This design was run with modified .lib files in place of the original ASAP7 PDK's. Gate delays, capacitances and power were changed (see the excerpt below), so these are not the results of the original ASAP7. The PDK's .lef, .gds and wire RC files are unchanged.

<file path="src/rtl/clken_pkg.sv">
// Shared types and constants for the lock-qualified clock-enable generator.
package clken_pkg;

    // Lock qualification FSM states.
    typedef enum logic [1:0] {
        UNLOCKED = 2'd0,
        QUALIFY  = 2'd1,
        LOCKED   = 2'd2
    } lock_state_t;

    // Default number of consecutive synchronised-high cycles to declare lock.
    localparam int DEFAULT_LOCK_STABLE = 1000;

    // Width of the stable counter so it can hold values 0..lock_stable.
    function automatic int stable_cnt_w(input int lock_stable);
        return $clog2(lock_stable + 1);
    endfunction

endpackage

</file>
<file path="src/rtl/clken_div.sv">
// One clock-enable channel: phase counter, divide compare and registered enable.
// `run` is the lock state for the coming cycle; its registered copy is the
// lock state of the current cycle, which governs counting.
module clken_div #(
    parameter int DIVW = 8
) (
    input  logic            CLK,
    input  logic            RST_N,
    input  logic            run,
    input  logic            realign,
    input  logic [DIVW-1:0] div,
    output logic            en
);

    logic            r_run;
    logic [DIVW-1:0] r_cnt;
    logic            r_en;
    logic [DIVW-1:0] w_cnt_nxt;

    // Next phase: hold 0 when not locked or realigning, wrap on cnt >= div.
    always_comb begin
        w_cnt_nxt = '0;
        if (r_run && !realign && (r_cnt < div)) begin
            w_cnt_nxt = r_cnt + DIVW'(1);
        end
    end

    // Phase register and enable, which is high whenever the coming cycle is locked at phase 0.
    always_ff @(posedge CLK or negedge RST_N) begin
        if (!RST_N) begin
            r_run <= 1'b0;
            r_cnt <= '0;
            r_en  <= 1'b0;
        end else begin
            r_run <= run;
            r_cnt <= w_cnt_nxt;
            r_en  <= run && (w_cnt_nxt == '0);
        end
    end

    assign en = r_en;

endmodule

</file>
<file path="src/rtl/pll_lock_clken.sv">
// Lock-qualified clock-enable generator: synchronises and debounces the PLL
// lock flag, tracks lock losses, and drives NCH phase-aligned clock enables.
module pll_lock_clken
    import clken_pkg::*;
#(
    parameter int NCH         = 4,
    parameter int DIVW        = 8,
    parameter int LOCK_STABLE = DEFAULT_LOCK_STABLE,
    parameter int LOSTW       = 8
) (
    input  logic                CLK,
    input  logic                RST_N,
    input  logic                pll_locked,
    input  logic [NCH*DIVW-1:0] div,
    input  logic                resync,
    input  logic                clr_lost,
    output logic                locked_q,
    output logic [NCH-1:0]      clk_en,
    output logic [LOSTW-1:0]    lost_cnt,
    output logic                lost_sticky,
    output lock_state_t         o_dbg_state
);

    localparam int SW = stable_cnt_w(LOCK_STABLE);

    logic             r_sync1;
    logic             r_lk_s;
    lock_state_t      r_state;
    logic [SW-1:0]    r_stable_cnt;
    logic             r_locked_q;
    logic [LOSTW-1:0] r_lost_cnt;
    logic             r_lost_sticky;

    logic             w_qual_done;
    logic             w_run_nxt;
    logic             w_realign;
    logic             w_loss;

    // Two-flop synchroniser; the only place pll_locked is sampled.
    always_ff @(posedge CLK or negedge RST_N) begin
        if (!RST_N) begin
            r_sync1 <= 1'b0;
            r_lk_s  <= 1'b0;
        end else begin
            r_sync1 <= pll_locked;
            r_lk_s  <= r_sync1;
        end
    end

    // Last qualifying cycle: this edge brings the count to LOCK_STABLE.
    assign w_qual_done = (r_state == QUALIFY) && (r_stable_cnt == SW'(LOCK_STABLE - 1));
    // Lock state for the coming cycle; feeds the channels so they fire on the first LOCKED cycle.
    assign w_run_nxt   = r_lk_s && ((r_state == LOCKED) || w_qual_done);
    assign w_realign   = resync && (r_state == LOCKED);
    assign w_loss      = (r_state == LOCKED) && !r_lk_s;

    // Lock qualification FSM with registered lock output.
    always_ff @(posedge CLK or negedge RST_N) begin
        if (!RST_N) begin
            r_state      <= UNLOCKED;
            r_stable_cnt <= '0;
            r_locked_q   <= 1'b0;
        end else begin
            r_locked_q <= w_run_nxt;
            case (r_state)
                UNLOCKED: begin
                    if (r_lk_s) begin
                        r_state      <= QUALIFY;
                        r_stable_cnt <= SW'(1);
                    end else begin
                        r_stable_cnt <= '0;
                    end
                end
                QUALIFY: begin
                    if (!r_lk_s) begin
                        r_state      <= UNLOCKED;
                        r_stable_cnt <= '0;
                    end else begin
                        r_stable_cnt <= r_stable_cnt + SW'(1);
                        if (w_qual_done) begin
                            r_state <= LOCKED;
                        end
                    end
                end
                LOCKED: begin
                    if (!r_lk_s) begin
                        r_state      <= UNLOCKED;
                        r_stable_cnt <= '0;
                    end
                end
                default: begin
                    r_state      <= UNLOCKED;
                    r_stable_cnt <= '0;
                end
            endcase
        end
    end

    // Loss-of-lock tracking; a loss on the same edge as clr_lost wins and counts as the first loss.
    always_ff @(posedge CLK or negedge RST_N) begin
        if (!RST_N) begin
            r_lost_cnt    <= '0;
            r_lost_sticky <= 1'b0;
        end else if (w_loss) begin
            r_lost_sticky <= 1'b1;
            if (clr_lost) begin
                r_lost_cnt <= LOSTW'(1);
            end else if (r_lost_cnt != '1) begin
                r_lost_cnt <= r_lost_cnt + LOSTW'(1);
            end
        end else if (clr_lost) begin
            r_lost_cnt    <= '0;
            r_lost_sticky <= 1'b0;
        end
    end

    // One divider per channel, all sharing run/realign so equal ratios have zero skew.
    for (genvar gi = 0; gi < NCH; gi++) begin : g_ch
        clken_div #(
            .DIVW(DIVW)
        ) u_div (
            .CLK    (CLK),
            .RST_N  (RST_N),
            .run    (w_run_nxt),
            .realign(w_realign),
            .div    (div[gi*DIVW +: DIVW]),
            .en     (clk_en[gi])
        );
    end

    assign locked_q    = r_locked_q;
    assign lost_cnt    = r_lost_cnt;
    assign lost_sticky = r_lost_sticky;
    assign o_dbg_state = r_state;

endmodule

</file>
<file path="config.mk">
export PLATFORM = asap7
export DESIGN_NAME = pll_lock_clken
export DESIGN_NICKNAME = d
export VERILOG_FILES = /design/src/rtl/clken_pkg.sv /design/src/rtl/clken_div.sv /design/src/rtl/pll_lock_clken.sv
export SDC_FILE = /design/constraint.sdc
export NUM_CORES = 1
export LEC_CHECK = 0
export ABC_CLOCK_PERIOD_IN_PS = 370
export BC_NLDM_LIB_FILES = /design/modified/asap7sc7p5t_AO_RVT_FF_nldm_211120.lib /design/modified/asap7sc7p5t_INVBUF_RVT_FF_nldm_220122.lib /design/modified/asap7sc7p5t_OA_RVT_FF_nldm_211120.lib /design/modified/asap7sc7p5t_SIMPLE_RVT_FF_nldm_211120.lib /design/modified/asap7sc7p5t_SEQ_RVT_FF_nldm_220123.lib
export BUFFER_PORTS_ARGS = -buffer_cell BUFx4_ASAP7_75t_R
export CAP_MARGIN = 20
export CORE_MARGIN = 0.75
export CORE_UTILIZATION = 63
export CORNER = BC
export CTS_CLUSTER_SIZE = 24
export DETAILED_ROUTE_END_ITERATION = 7
export PLACE_DENSITY = 0.89
export SLEW_MARGIN = 20
export SYNTH_ARGS = -nofsm -noshare
export SYNTH_HDL_FRONTEND = slang
export SYNTH_SLANG_ARGS = --single-unit
</file>
<file path="constraint.sdc">
# times in ps, capacitances in fF
create_clock -name CLK -period 370 [get_ports CLK]
set_input_delay 0 -clock CLK [delete_from_list [all_inputs] [get_ports CLK]]
set_output_delay 0 -clock CLK [all_outputs]
set_load 1 [all_outputs]
</file>
<file path="asap7_excerpts/config.mk">
# Some lines of asap7/config.mk
# The design's config.mk overrides what is set with ?=.
export DONT_USE_CELLS          = *x1p*_ASAP7* *xp*_ASAP7*
export DONT_USE_CELLS          += SDF* ICG*
export PLACE_DENSITY ?= 0.60
export MIN_ROUTING_LAYER       ?= M2
export MIN_CLK_ROUTING_LAYER   ?= M4
export MAX_ROUTING_LAYER       ?= M7
</file>
<file path="asap7_excerpts/tech.lef">
# Some lines of asap7/lef/asap7_tech_1x_201209.lef
LAYER M2
  TYPE ROUTING ;
  DIRECTION HORIZONTAL ;
  WIDTH 0.018 ;
  PITCH 0.045 0.036 ;
END M2
LAYER M3
  TYPE ROUTING ;
  DIRECTION VERTICAL ;
  PITCH 0.036 ;
  WIDTH 0.018 ;
END M3
LAYER M4
  TYPE ROUTING ;
  DIRECTION HORIZONTAL ;
  PITCH 0.048 ;
  WIDTH 0.024 ;
END M4
LAYER M5
  TYPE ROUTING ;
  DIRECTION VERTICAL ;
  PITCH 0.048 ;
  WIDTH 0.024 ;
END M5
LAYER M6
  TYPE ROUTING ;
  DIRECTION HORIZONTAL ;
  PITCH 0.064 ;
  WIDTH 0.032 ;
END M6
LAYER M7
  TYPE ROUTING ;
  DIRECTION VERTICAL ;
  PITCH 0.064 ;
  WIDTH 0.032 ;
  TYPE ROUTING ;
  DIRECTION VERTICAL ;
END M7
# Some lines of asap7/lef/asap7sc7p5t_28_R_1x_220121a.lef
SITE asap7sc7p5t
  CLASS CORE ;
  SIZE 0.054 BY 0.270 ;
END asap7sc7p5t
</file>
<file path="asap7_excerpts/setRC.tcl">
# Some lines of asap7/setRC.tcl
# kohm/um and fF/um, for estimates until the routed wires are extracted.
set_layer_rc -layer M2 -resistance 4.62311E-02 -capacitance 1.84542E-01
set_layer_rc -layer M3 -resistance 3.63251E-02 -capacitance 1.53955E-01
set_layer_rc -layer M4 -resistance 2.03083E-02 -capacitance 1.89434E-01
set_layer_rc -layer M5 -resistance 1.93005E-02 -capacitance 1.71593E-01
set_layer_rc -layer M6 -resistance 1.18619E-02 -capacitance 1.76146E-01
set_layer_rc -layer M7 -resistance 1.25311E-02 -capacitance 1.47030E-01
set_wire_rc -signal -resistance 3.23151E-02 -capacitance 1.73323E-01
set_wire_rc -clock -resistance 5.13971E-02 -capacitance 1.44549E-01
</file>
<file path="asap7_excerpts/modified/cells.lib">
/* modified .lib (not the original values) */
/* Excerpt of the modified library that the flow read. It holds, for a selection of cell families,
   the type with the most instances after synthesis. It also covers part of the worst setup path
   after synthesis. Some of that path's arcs have their delay table, with only the index points near
   the path's slews and loads. The other tables are samples, cut to their first index points. All
   files have the units and conditions of the first. Other cells, attributes and tables are omitted.
   */
/* /design/modified/asap7sc7p5t_AO_RVT_FF_nldm_211120.lib (modified) */
library (asap7sc7p5t_AO_RVT_FF_nldm_211120) {
  delay_model : table_lookup;
  capacitive_load_unit (1,ff);
  leakage_power_unit : "1pW";
  time_unit : "1ps";
  voltage_unit : "1V";
  nom_voltage : 0.77;
  lu_table_template (delay_template_7x7_x1) {
    variable_1 : input_net_transition;
    variable_2 : total_output_net_capacitance;
  }
  cell (AO21x1_ASAP7_75t_R) {
    area : 0.08748;
    leakage_power () {
      value : 93.4972;
    }
    pin (Y) {
      direction : output;
      function : "(A1 * A2) + (B)";
      timing () {
        related_pin : "A1";
        timing_sense : positive_unate;
        timing_type : combinational;
        cell_rise (delay_template_7x7_x1) {
          index_1 ("5, 10, 20");
          index_2 ("0.72, 1.44");
          values ( \
            "9.35218, 11.0775", \
            "10.0181, 11.7462", \
            "11.1206, 12.8803" \
          );
        }
      }
    }
    pin (A1) {
      direction : input;
      capacitance : 0.880411;
    }
    pin (A2) {
      direction : input;
      capacitance : 0.900526;
    }
    pin (B) {
      direction : input;
      capacitance : 0.900937;
    }
  }
}
/* /design/modified/asap7sc7p5t_INVBUF_RVT_FF_nldm_220122.lib (modified) */
library (asap7sc7p5t_INVBUF_RVT_FF_nldm_211120) {
  lu_table_template (delay_template_7x7_x1) {
    variable_1 : input_net_transition;
    variable_2 : total_output_net_capacitance;
  }
  cell (BUFx2_ASAP7_75t_R) {
    area : 0.0729;
    leakage_power () {
      value : 93.0671;
    }
    pin (Y) {
      direction : output;
      function : "A";
    }
    pin (A) {
      direction : input;
      capacitance : 0.68668;
    }
  }
  cell (BUFx6f_ASAP7_75t_R) {
    area : 0.1458;
    pin (Y) {
      direction : output;
      function : "A";
      timing () {
        related_pin : "A";
        timing_sense : positive_unate;
        timing_type : combinational;
        cell_rise (delay_template_7x7_x1) {
          index_1 ("10, 20");
          index_2 ("5.76, 11.52");
          values ( \
            "12.5674, 15.1009", \
            "14.7901, 17.3345" \
          );
        }
      }
    }
    pin (A) {
      direction : input;
      capacitance : 1.58646;
    }
  }
  cell (INVx1_ASAP7_75t_R) {
    area : 0.04374;
    leakage_power () {
      value : 54.1429;
    }
    pin (Y) {
      direction : output;
      function : "!A";
    }
    pin (A) {
      direction : input;
      capacitance : 0.875156;
    }
  }
  cell (INVx6_ASAP7_75t_R) {
    area : 0.11664;
    pin (Y) {
      direction : output;
      function : "!A";
      timing () {
        related_pin : "A";
        timing_sense : negative_unate;
        timing_type : combinational;
        cell_rise (delay_template_7x7_x1) {
          index_1 ("20, 40, 80");
          index_2 ("5.76, 11.52");
          values ( \
            "12.5558, 17.3139", \
            "16.6225, 22.9807", \
            "22.2653, 30.8007" \
          );
        }
      }
    }
    pin (A) {
      direction : input;
      capacitance : 4.94916;
    }
  }
}
/* /design/modified/asap7sc7p5t_OA_RVT_FF_nldm_211120.lib (modified) */
library (asap7sc7p5t_OA_RVT_FF_nldm_211120) {
  lu_table_template (delay_template_7x7_x1) {
    variable_1 : input_net_transition;
    variable_2 : total_output_net_capacitance;
  }
  cell (OA31x2_ASAP7_75t_R) {
    area : 0.2187;
    pin (Y) {
      direction : output;
      function : "(A1 * B1) + (A2 * B1) + (A3 * B1)";
      timing () {
        related_pin : "A3";
        timing_sense : positive_unate;
        timing_type : combinational;
        cell_rise (delay_template_7x7_x1) {
          index_1 ("20, 40");
          index_2 ("1.44, 2.88, 5.76");
          values ( \
            "26.9504, 30.1769, 35.6201", \
            "32.1931, 35.4766, 41.0854" \
          );
        }
      }
    }
    pin (A1) {
      direction : input;
      capacitance : 1.11362;
    }
    pin (A2) {
      direction : input;
      capacitance : 1.11853;
    }
    pin (A3) {
      direction : input;
      capacitance : 1.32091;
    }
    pin (B1) {
      direction : input;
      capacitance : 0.634027;
    }
  }
  cell (OAI21x1_ASAP7_75t_R) {
    area : 0.11664;
    leakage_power () {
      value : 124.541;
    }
    pin (Y) {
      direction : output;
      function : "(!A1 * !A2) + (!B)";
    }
    pin (A1) {
      direction : input;
      capacitance : 1.4127;
    }
    pin (A2) {
      direction : input;
      capacitance : 1.22997;
    }
    pin (B) {
      direction : input;
      capacitance : 1.57193;
    }
  }
}
/* /design/modified/asap7sc7p5t_SIMPLE_RVT_FF_nldm_211120.lib (modified) */
library (asap7sc7p5t_SIMPLE_RVT_FF_nldm_250407) {
  lu_table_template (delay_template_7x7) {
    variable_1 : input_net_transition;
    variable_2 : total_output_net_capacitance;
  }
  power_lut_template (power_template_7x7) {
    variable_1 : input_transition_time;
    variable_2 : total_output_net_capacitance;
  }
  cell (AND3x1_ASAP7_75t_R) {
    area : 0.08748;
    cell_leakage_power : 56.0996;
    leakage_power () {
      value : 56.0996;
    }
    pin (Y) {
      direction : output;
      function : "(A * B * C)";
      internal_power () {
        related_pin : "C";
        rise_power (power_template_7x7) {
          index_1 ("5, 10, 20");
          index_2 ("0.72, 1.44");
          values ( \
            "0.191926, 0.197138", \
            "0.186267, 0.191423", \
            "0.181016, 0.184389" \
          );
        }
      }
    }
    pin (A) {
      direction : input;
      capacitance : 0.77092;
    }
    pin (B) {
      direction : input;
      capacitance : 0.722687;
    }
    pin (C) {
      direction : input;
      capacitance : 0.761592;
    }
  }
  cell (AND4x2_ASAP7_75t_R) {
    area : 0.11664;
    pin (Y) {
      direction : output;
      function : "(A * B * C * D)";
      timing () {
        related_pin : "A";
        timing_sense : positive_unate;
        timing_type : combinational;
        cell_rise (delay_template_7x7) {
          index_1 ("5, 10");
          index_2 ("1.44, 2.88");
          values ( \
            "24.0806, 27.3895", \
            "25.2686, 28.5737" \
          );
        }
      }
    }
    pin (A) {
      direction : input;
      capacitance : 0.775081;
    }
    pin (B) {
      direction : input;
      capacitance : 0.724098;
    }
    pin (C) {
      direction : input;
      capacitance : 0.721413;
    }
    pin (D) {
      direction : input;
      capacitance : 0.742336;
    }
  }
  cell (MAJx2_ASAP7_75t_R) {
    area : 0.13122;
    cell_leakage_power : 229.023;
    leakage_power () {
      value : 229.023;
    }
    pin (Y) {
      direction : output;
      function : "(A * B) + (A * C) + (B * C)";
      timing () {
        related_pin : "A";
        timing_sense : positive_unate;
        timing_type : combinational;
        cell_rise (delay_template_7x7) {
          index_1 ("5, 10");
          index_2 ("1.44, 2.88, 5.76");
          values ( \
            "14.7363, 17.0162, 20.9165", \
            "16.0171, 18.2934, 22.1842" \
          );
        }
      }
    }
    pin (A) {
      direction : input;
      capacitance : 0.752501;
    }
    pin (B) {
      direction : input;
      capacitance : 1.4258;
    }
    pin (C) {
      direction : input;
      capacitance : 1.22785;
    }
  }
  cell (NAND2x1_ASAP7_75t_R) {
    area : 0.08748;
    cell_leakage_power : 59.8787;
    leakage_power () {
      value : 59.8787;
    }
    pin (Y) {
      direction : output;
      function : "(!A) + (!B)";
      timing () {
        related_pin : "A";
        timing_sense : negative_unate;
        timing_type : combinational;
        cell_rise (delay_template_7x7) {
          index_1 ("5, 10");
          index_2 ("0.72, 1.44, 2.88");
          values ( \
            "8.06514, 10.1475, 14.1953", \
            "9.76974, 11.8645, 15.9399" \
          );
        }
      }
    }
    pin (A) {
      direction : input;
      capacitance : 1.38109;
    }
    pin (B) {
      direction : input;
      capacitance : 1.3831;
    }
  }
  cell (NOR2x1_ASAP7_75t_R) {
    area : 0.08748;
    cell_leakage_power : 72.4792;
    leakage_power () {
      value : 72.4792;
    }
    pin (Y) {
      direction : output;
      function : "(!A * !B)";
      timing () {
        related_pin : "A";
        timing_sense : negative_unate;
        timing_type : combinational;
        cell_rise (delay_template_7x7) {
          index_1 ("5, 10");
          index_2 ("0.72, 1.44");
          values ( \
            "7.75681, 9.91643", \
            "9.1501, 11.3786" \
          );
        }
      }
    }
    pin (A) {
      direction : input;
      capacitance : 1.47074;
    }
    pin (B) {
      direction : input;
      capacitance : 1.49066;
    }
  }
  cell (OR3x1_ASAP7_75t_R) {
    area : 0.08748;
    cell_leakage_power : 69.1664;
    leakage_power () {
      value : 69.1664;
    }
    pin (Y) {
      direction : output;
      function : "(A) + (B) + (C)";
      timing () {
        related_pin : "A";
        timing_sense : positive_unate;
        timing_type : combinational;
        cell_rise (delay_template_7x7) {
          index_1 ("5, 10, 20");
          index_2 ("0.72, 1.44, 2.88");
          values ( \
            "7.38929, 8.92891, 11.8147", \
            "8.43023, 9.9718, 12.8631", \
            "9.85206, 11.4158, 14.3468" \
          );
        }
      }
      internal_power () {
        related_pin : "C";
        rise_power (power_template_7x7) {
          index_1 ("5, 10, 20");
          index_2 ("0.72, 1.44, 2.88");
          values ( \
            "0.29133, 0.300864, 0.308688", \
            "0.284077, 0.291658, 0.300638", \
            "0.277274, 0.284053, 0.292409" \
          );
        }
      }
    }
    pin (A) {
      direction : input;
      capacitance : 0.830193;
    }
    pin (B) {
      direction : input;
      capacitance : 0.778747;
    }
    pin (C) {
      direction : input;
      capacitance : 0.82076;
    }
  }
  cell (TIEHIx1_ASAP7_75t_R) {
    area : 0.04374;
    cell_leakage_power : 1.3924;
    leakage_power () {
      value : 1.3924;
    }
    pin (H) {
      direction : output;
      function : "1";
    }
  }
  cell (XOR2x2_ASAP7_75t_R) {
    area : 0.16038;
    cell_leakage_power : 228.694;
    leakage_power () {
      value : 228.694;
    }
    pin (Y) {
      direction : output;
      function : "(A * !B) + (!A * B)";
      timing () {
        related_pin : "A";
        timing_sense : non_unate;
        timing_type : combinational;
        cell_rise (delay_template_7x7) {
          index_1 ("5, 10");
          index_2 ("1.44, 2.88, 5.76");
          values ( \
            "22.0626, 24.5318, 28.7351", \
            "23.4641, 25.9372, 30.1397" \
          );
        }
      }
    }
    pin (A) {
      direction : input;
      capacitance : 1.18503;
    }
    pin (B) {
      direction : input;
      capacitance : 1.28727;
    }
  }
}
/* /design/modified/asap7sc7p5t_SEQ_RVT_FF_nldm_220123.lib (modified) */
library (asap7sc7p5t_SEQ_RVT_FF_nldm_220123) {
  lu_table_template (delay_template_7x7) {
    variable_1 : input_net_transition;
    variable_2 : total_output_net_capacitance;
  }
  power_lut_template (passive_power_template_7x1) {
    variable_1 : input_transition_time;
  }
  cell (DFFASRHQNx1_ASAP7_75t_R) {
    area : 0.37908;
    leakage_power () {
      value : 272.66;
    }
    pin (QN) {
      direction : output;
      function : "IQN";
      timing () {
        related_pin : "CLK";
        timing_sense : non_unate;
        timing_type : rising_edge;
        cell_fall (delay_template_7x7) {
          index_1 ("5, 10");
          index_2 ("5.76, 11.52");
          values ( \
            "68.2318, 87.0301", \
            "70.0891, 88.8867" \
          );
        }
      }
    }
    pin (CLK) {
      direction : input;
      capacitance : 0.558499;
      internal_power () {
        when : "(!D * !RESETN * !SETN * !QN)";
        rise_power (passive_power_template_7x1) {
          index_1 ("5, 10");
          values ( \
            "0.250875, 0.247245" \
          );
        }
      }
    }
    pin (D) {
      direction : input;
      capacitance : 0.692006;
    }
    pin (RESETN) {
      direction : input;
      capacitance : 0.891229;
    }
    pin (SETN) {
      direction : input;
      capacitance : 1.29255;
    }
    ff (IQN,IQNN) {
      clear : "!SETN";
      clocked_on : "CLK";
      next_state : "!D";
      preset : "!RESETN";
    }
  }
}
</file>
The following results are with the modified .lib, not the original.
## Cells and area after synthesis, for the excerpt's cell types

Instances and area:

| cell type | count | area (sq um) |
|---|---|---|
| DFFASRHQNx1 | 60 | 22.745 |
| INVx1 | 28 | 1.225 |
| AND3x1 | 26 | 2.274 |
| OR3x1 | 24 | 2.100 |
| OAI21x1 | 14 | 1.633 |
| AO21x1 | 14 | 1.225 |
| XOR2x2 | 13 | 2.085 |
| AND4x2 | 11 | 1.283 |
| NAND2x1 | 11 | 0.962 |
| BUFx2 | 9 | 0.656 |
| NOR2x1 | 8 | 0.700 |
| MAJx2 | 5 | 0.656 |
| BUFx6f | 3 | 0.437 |
| OA31x2 | 1 | 0.219 |
| INVx6 | 1 | 0.117 |
| TIEHIx1 | 1 | 0.044 |
| types not in the excerpt (25) | 110 | 12.830 |
| total | 339 | 51.190 |

## Slew, load and delay along the worst setup path after synthesis

Ideal clock, no wire load.

| launch | value |
|---|---|
| path kind | register -> register |
| clock arrival at the launching flip-flop | 0.0 ps |

Arcs:

| cell type | pins | edges | input slew (ps) | fanout | load (fF) | cell delay (ps) | arrival at the output (ps) |
|---|---|---|---|---|---|---|---|
| DFFASRHQNx1 | CLK->QN | rise->fall | 0.0 | 6 | 8.77 | 76.2 | 76.2 |
| INVx6 | A->Y | fall->rise | 65.6 | 7 | 5.97 | 20.5 | 96.7 |
| OA31x2 | A3->Y | rise->rise | 25.3 | 4 | 2.30 | 30.3 | 127.0 |
| OA211x2 | C->Y | rise->rise | 14.8 | 1 | 1.59 | 26.3 | 153.3 |
| BUFx6f | A->Y | rise->rise | 12.8 | 9 | 7.86 | 14.1 | 167.4 |
| AND4x2 | A->Y | rise->rise | 9.9 | 1 | 0.69 | 23.5 | 190.9 |

| end of the path | value |
|---|---|
| arrival time | 190.9 ps |
| data required time | 351.9 ps |
| setup slack | 160.9 ps |

The following results are with the modified .lib, not the original.
==> run_results.csv <==
group,metric,value,unit
sta,hold_slack,1.852,ps
power,power.internal,175.8,µW
synth,synthFlopType,"DFFASRHQNx1",
worst_setup_path,reg2reg_to,"g_ch[0].u_div.r_cnt[6]",
global_route,track_usage,10.40,%
global_route,grt_pass1_vias,3452,
synth,synthSimpleGateAreaFrac,24.55,%
sta,max_clock_freq,4277,MHz
cells_and_area,finalCoreUtilization,77.44,%
worst_setup_path,path_buf_inv,1,
synth,synth.ff_latch_count,60,
worst_setup_path,reg2reg_depth,4,
cts,clock_path_buffers,2,
cts,clkTransAtPathRegs,22,ps
die,core_area,79.87,µm²
die,die_area,110.5,µm²
worst_setup_path,crit_required,395,ps
power,vdd_ir_drop_max,1393,µV
synth,synth_comb_area_leader,"simple AND/OR/NAND/NOR gates",
sta,rsz0062_at_grt,"no",
cells_and_area,nNetsFinal,496,
worst_setup_path,critPathKind,"reg2reg",
power,pwr-share-seq,34.5,%
power,p_clk_share,49.4,%
synth,syn_area_per_cell,0.1510,µm²
global_route,grt_max_degree,61,
cts,cts_htree_levels,3,
die,rows,33,
worst_setup_path,cp-start-kind,"flip-flop",
die,ios,53,
global_route,grt_pass1_wl,1513,µm
status,status,"finished clean",
place,io_buffers,52,
drt,postRouteAntennaNets,0,
worst_setup_path,worstPathCellList,"INVx6 > OA31x2 > OA211x2 > AND4x2",
run,cap_violations,0,
cells_and_area,final_area,61.85,µm²
synth,synth_fa_ha_area_share,1.282,%
sta,min_period,233.8,ps
cts,cts_made_buffers,9,
cts,insertion_delay,41,ps
worst_setup_path,crit_slowest_cell,"DFFASRHQNx1",
worst_setup_path,slowest_delay,85,ps
power,swShare,42.79,%
synth,synth_cell_types,41,
sta,slew_violations,0,
place,gp_congestion,0.5613,
sta,setup-violations-final,0,
global_route,grt_overflow,0,
drt,post_drt_via_cell_ratio,7.081,
sta,tns,0,ps
die,die_width,10.51,µm
drt,wire_per_inst,1.685,µm
worst_setup_path,crit_fanout,9,
cells_and_area,antenna-diode-count,0,
cells_and_area,layout-drive-gt1-share,37.50,%
synth,syn_area,51.19,µm²
drt,routed_wl,893,µm
drt,drt_iter0_drc,115,
place,hpwlAfterDp,646.4,µm
hold_path,worstHoldStart,"div[17]",
hold_path,holdPathEnd,"g_ch[2].u_div.en",
cts,root_buffer,"BUFx2",
hold_path,hold_path.class,"in2reg",
cells_and_area,area_delta_synth_final,20.82,%
place,dpl-instance-area,59.30,µm²
worst_setup_path,crit_family,"flip-flops",
cts,tritoncts,"done",
worst_setup_path,rr_startpoint,"o_dbg_state[0]",
die,dieHeight,10.51,µm
cts,postCtsSetupRepairBufs,0,
power,leakagePower,36.44,nW
cts,clock_sinks,60,
power,power_density,4971,nW/µm²
worst_setup_path,ff2ff_setup_slack,136,ps
power,combPwrFrac,16.0,%
drt,dr.pass1.iters,3,
synth,synthXorXnorAreaFrac,6.579,%
sta,clock_skew,3.352,ps
sta,tightest_slew,181.5,ps
synth,yosysWarningCount,1,
worst_setup_path,endpoint_kind,"flip-flop",
synth,synth_compound_area_share,16.63,%
synth,synthArstFlopShare,100.0,%
die,initial_core_util,64.09,%
worst_setup_path,critPathArrivalTime,259,ps
synth,syn_inst,339,
power,finalPower,307.5,µW
sta,hold_viol,0,
cells_and_area,layout_common_cells,"DFFASRHQNx1 (60), TIEHIx1 (60), BUFx4 (52)",
drt,vias,3753,
hold_path,hold_path_depth,4,
sta,relSlewSlack,43.30,%
synth,seq_area_frac_synth,44.43,%
power,p_sw,131.6,µW
drt,drc_errors,0,
sta,min_period_over_period,63.19,%
[repair_timing]
action	CTS	global route
hold endpoints to repair	72	0
hold buffers	17	0
resized for setup	0	0
[tightest hold or removal path, delay by kind of cell]
kind	cells	cell delay [ps]
AOI/OAI and AO/OA	3	44
buffers and inverters	1	13
[power groups by stage]
| stage | Combinational (mW) | Clock [mW] | Sequential (mW) |
|---|---|---|---|
| after floorplan | 0.0232 | 0 | 0.109 |
| after global placement | 0.0450 | 0 | 0.110 |
| after detailed placement | 0.0454 | 0 | 0.110 |
| after CTS | 0.0489 | 0.152 | 0.106 |
| after global routing | 0.0520 | 0.160 | 0.106 |
| final | 0.0493 | 0.152 | 0.106 |
[layer usage]
metal  vias to the layer above  part of all wire [%]  routed length [µm]  global-route usage [%]
M7                           -                     0                   0                       0
M6                           0                     0                   0                       0
M5                           0                   2.8                  25                   2.949
M4                          40                    10                  92                   3.087
M3                         264                    51                 458                   20.95
M2                        2051                    35                 317                   24.03
M1                        1398                     -                   -                       -
[flip-flops by register name, summed over array words and instances (netlist names)]
| register | count |
|---|---|
| g_ch.u_div.en | 4 |
| g_ch.u_div.r_cnt | 32 |
| g_ch.u_div.r_run | 1 |
| lost_cnt | 8 |
| lost_sticky | 1 |
| o_dbg_state | 2 |
| r_lk_s | 1 |
| r_stable_cnt | 10 |
| r_sync1 | 1 |
[synthesized netlist by cell type (4+ instances only)]
master	number	area (µm²)
OR3x1	24	2.100
OR2x2	11	0.9623
OA211x2	11	1.283
XNOR2x2	8	1.283
INVx1	28	1.225
OA22x2	4	0.5832
OR5x1	8	0.9331
NOR2x1	8	0.6998
MAJx2	5	0.6561
OA21x2	6	0.6124
BUFx2	9	0.6561
AND4x2	11	1.283
XOR2x2	13	2.085
AO21x1	14	1.225
AND4x1	7	0.7144
BUFx3	7	0.6124
OAI21x1	14	1.633
AND2x2	7	0.6124
NAND2x1	11	0.9623
AO22x1	5	0.6561
OR4x1	9	0.9185
AND3x1	26	2.274
DFFASRHQNx1	60	22.74
AOI21x1	6	0.6998
[stage by stage]
step	setup WS (ps)	cells
floorplan	160.9	398
global placement	147.2	497
detailed placement	143.5	497
CTS	140.1	530
global route	133.9	530
finish	136.2	530
[layout make-up]
type / instances / area, µm²
clock inverters: 5 / 0.3062
multi-input cells: 226 / 25.11
tie cells: 60 / 2.624
flip-flops and latches: 60 / 22.74
clock buffers: 11 / 1.006
well taps: 66 / 1.925
repair buffers: 69 / 6.546
fillers: 397 / 18.02
inverters: 33 / 1.589
[cells by family after synthesis]
group           Yosys count
fa+ha+maj                 5
compound gates           70
simple gates            130
buf+inv                  52
flops                    60
other cells               1
xor+xnor                 21
[worst max-delay path by stage]
stage / from / to / slack (ps) / cells past startpoint
after floorplan: o_dbg_state[0] / g_ch[0].u_div.r_cnt[2] / 161 / 5
after global routing: o_dbg_state[0] / g_ch[3].u_div.r_cnt[2] / 134 / 4
after detailed placement: o_dbg_state[0] / g_ch[0].u_div.r_cnt[3] / 144 / 4
after global placement: o_dbg_state[0] / g_ch[3].u_div.r_cnt[3] / 147 / 4
after CTS: o_dbg_state[0] / g_ch[0].u_div.r_cnt[6] / 140 / 4
final: o_dbg_state[0] / g_ch[0].u_div.r_cnt[6] / 136 / 4
Power figures use the tool's default switching activity.
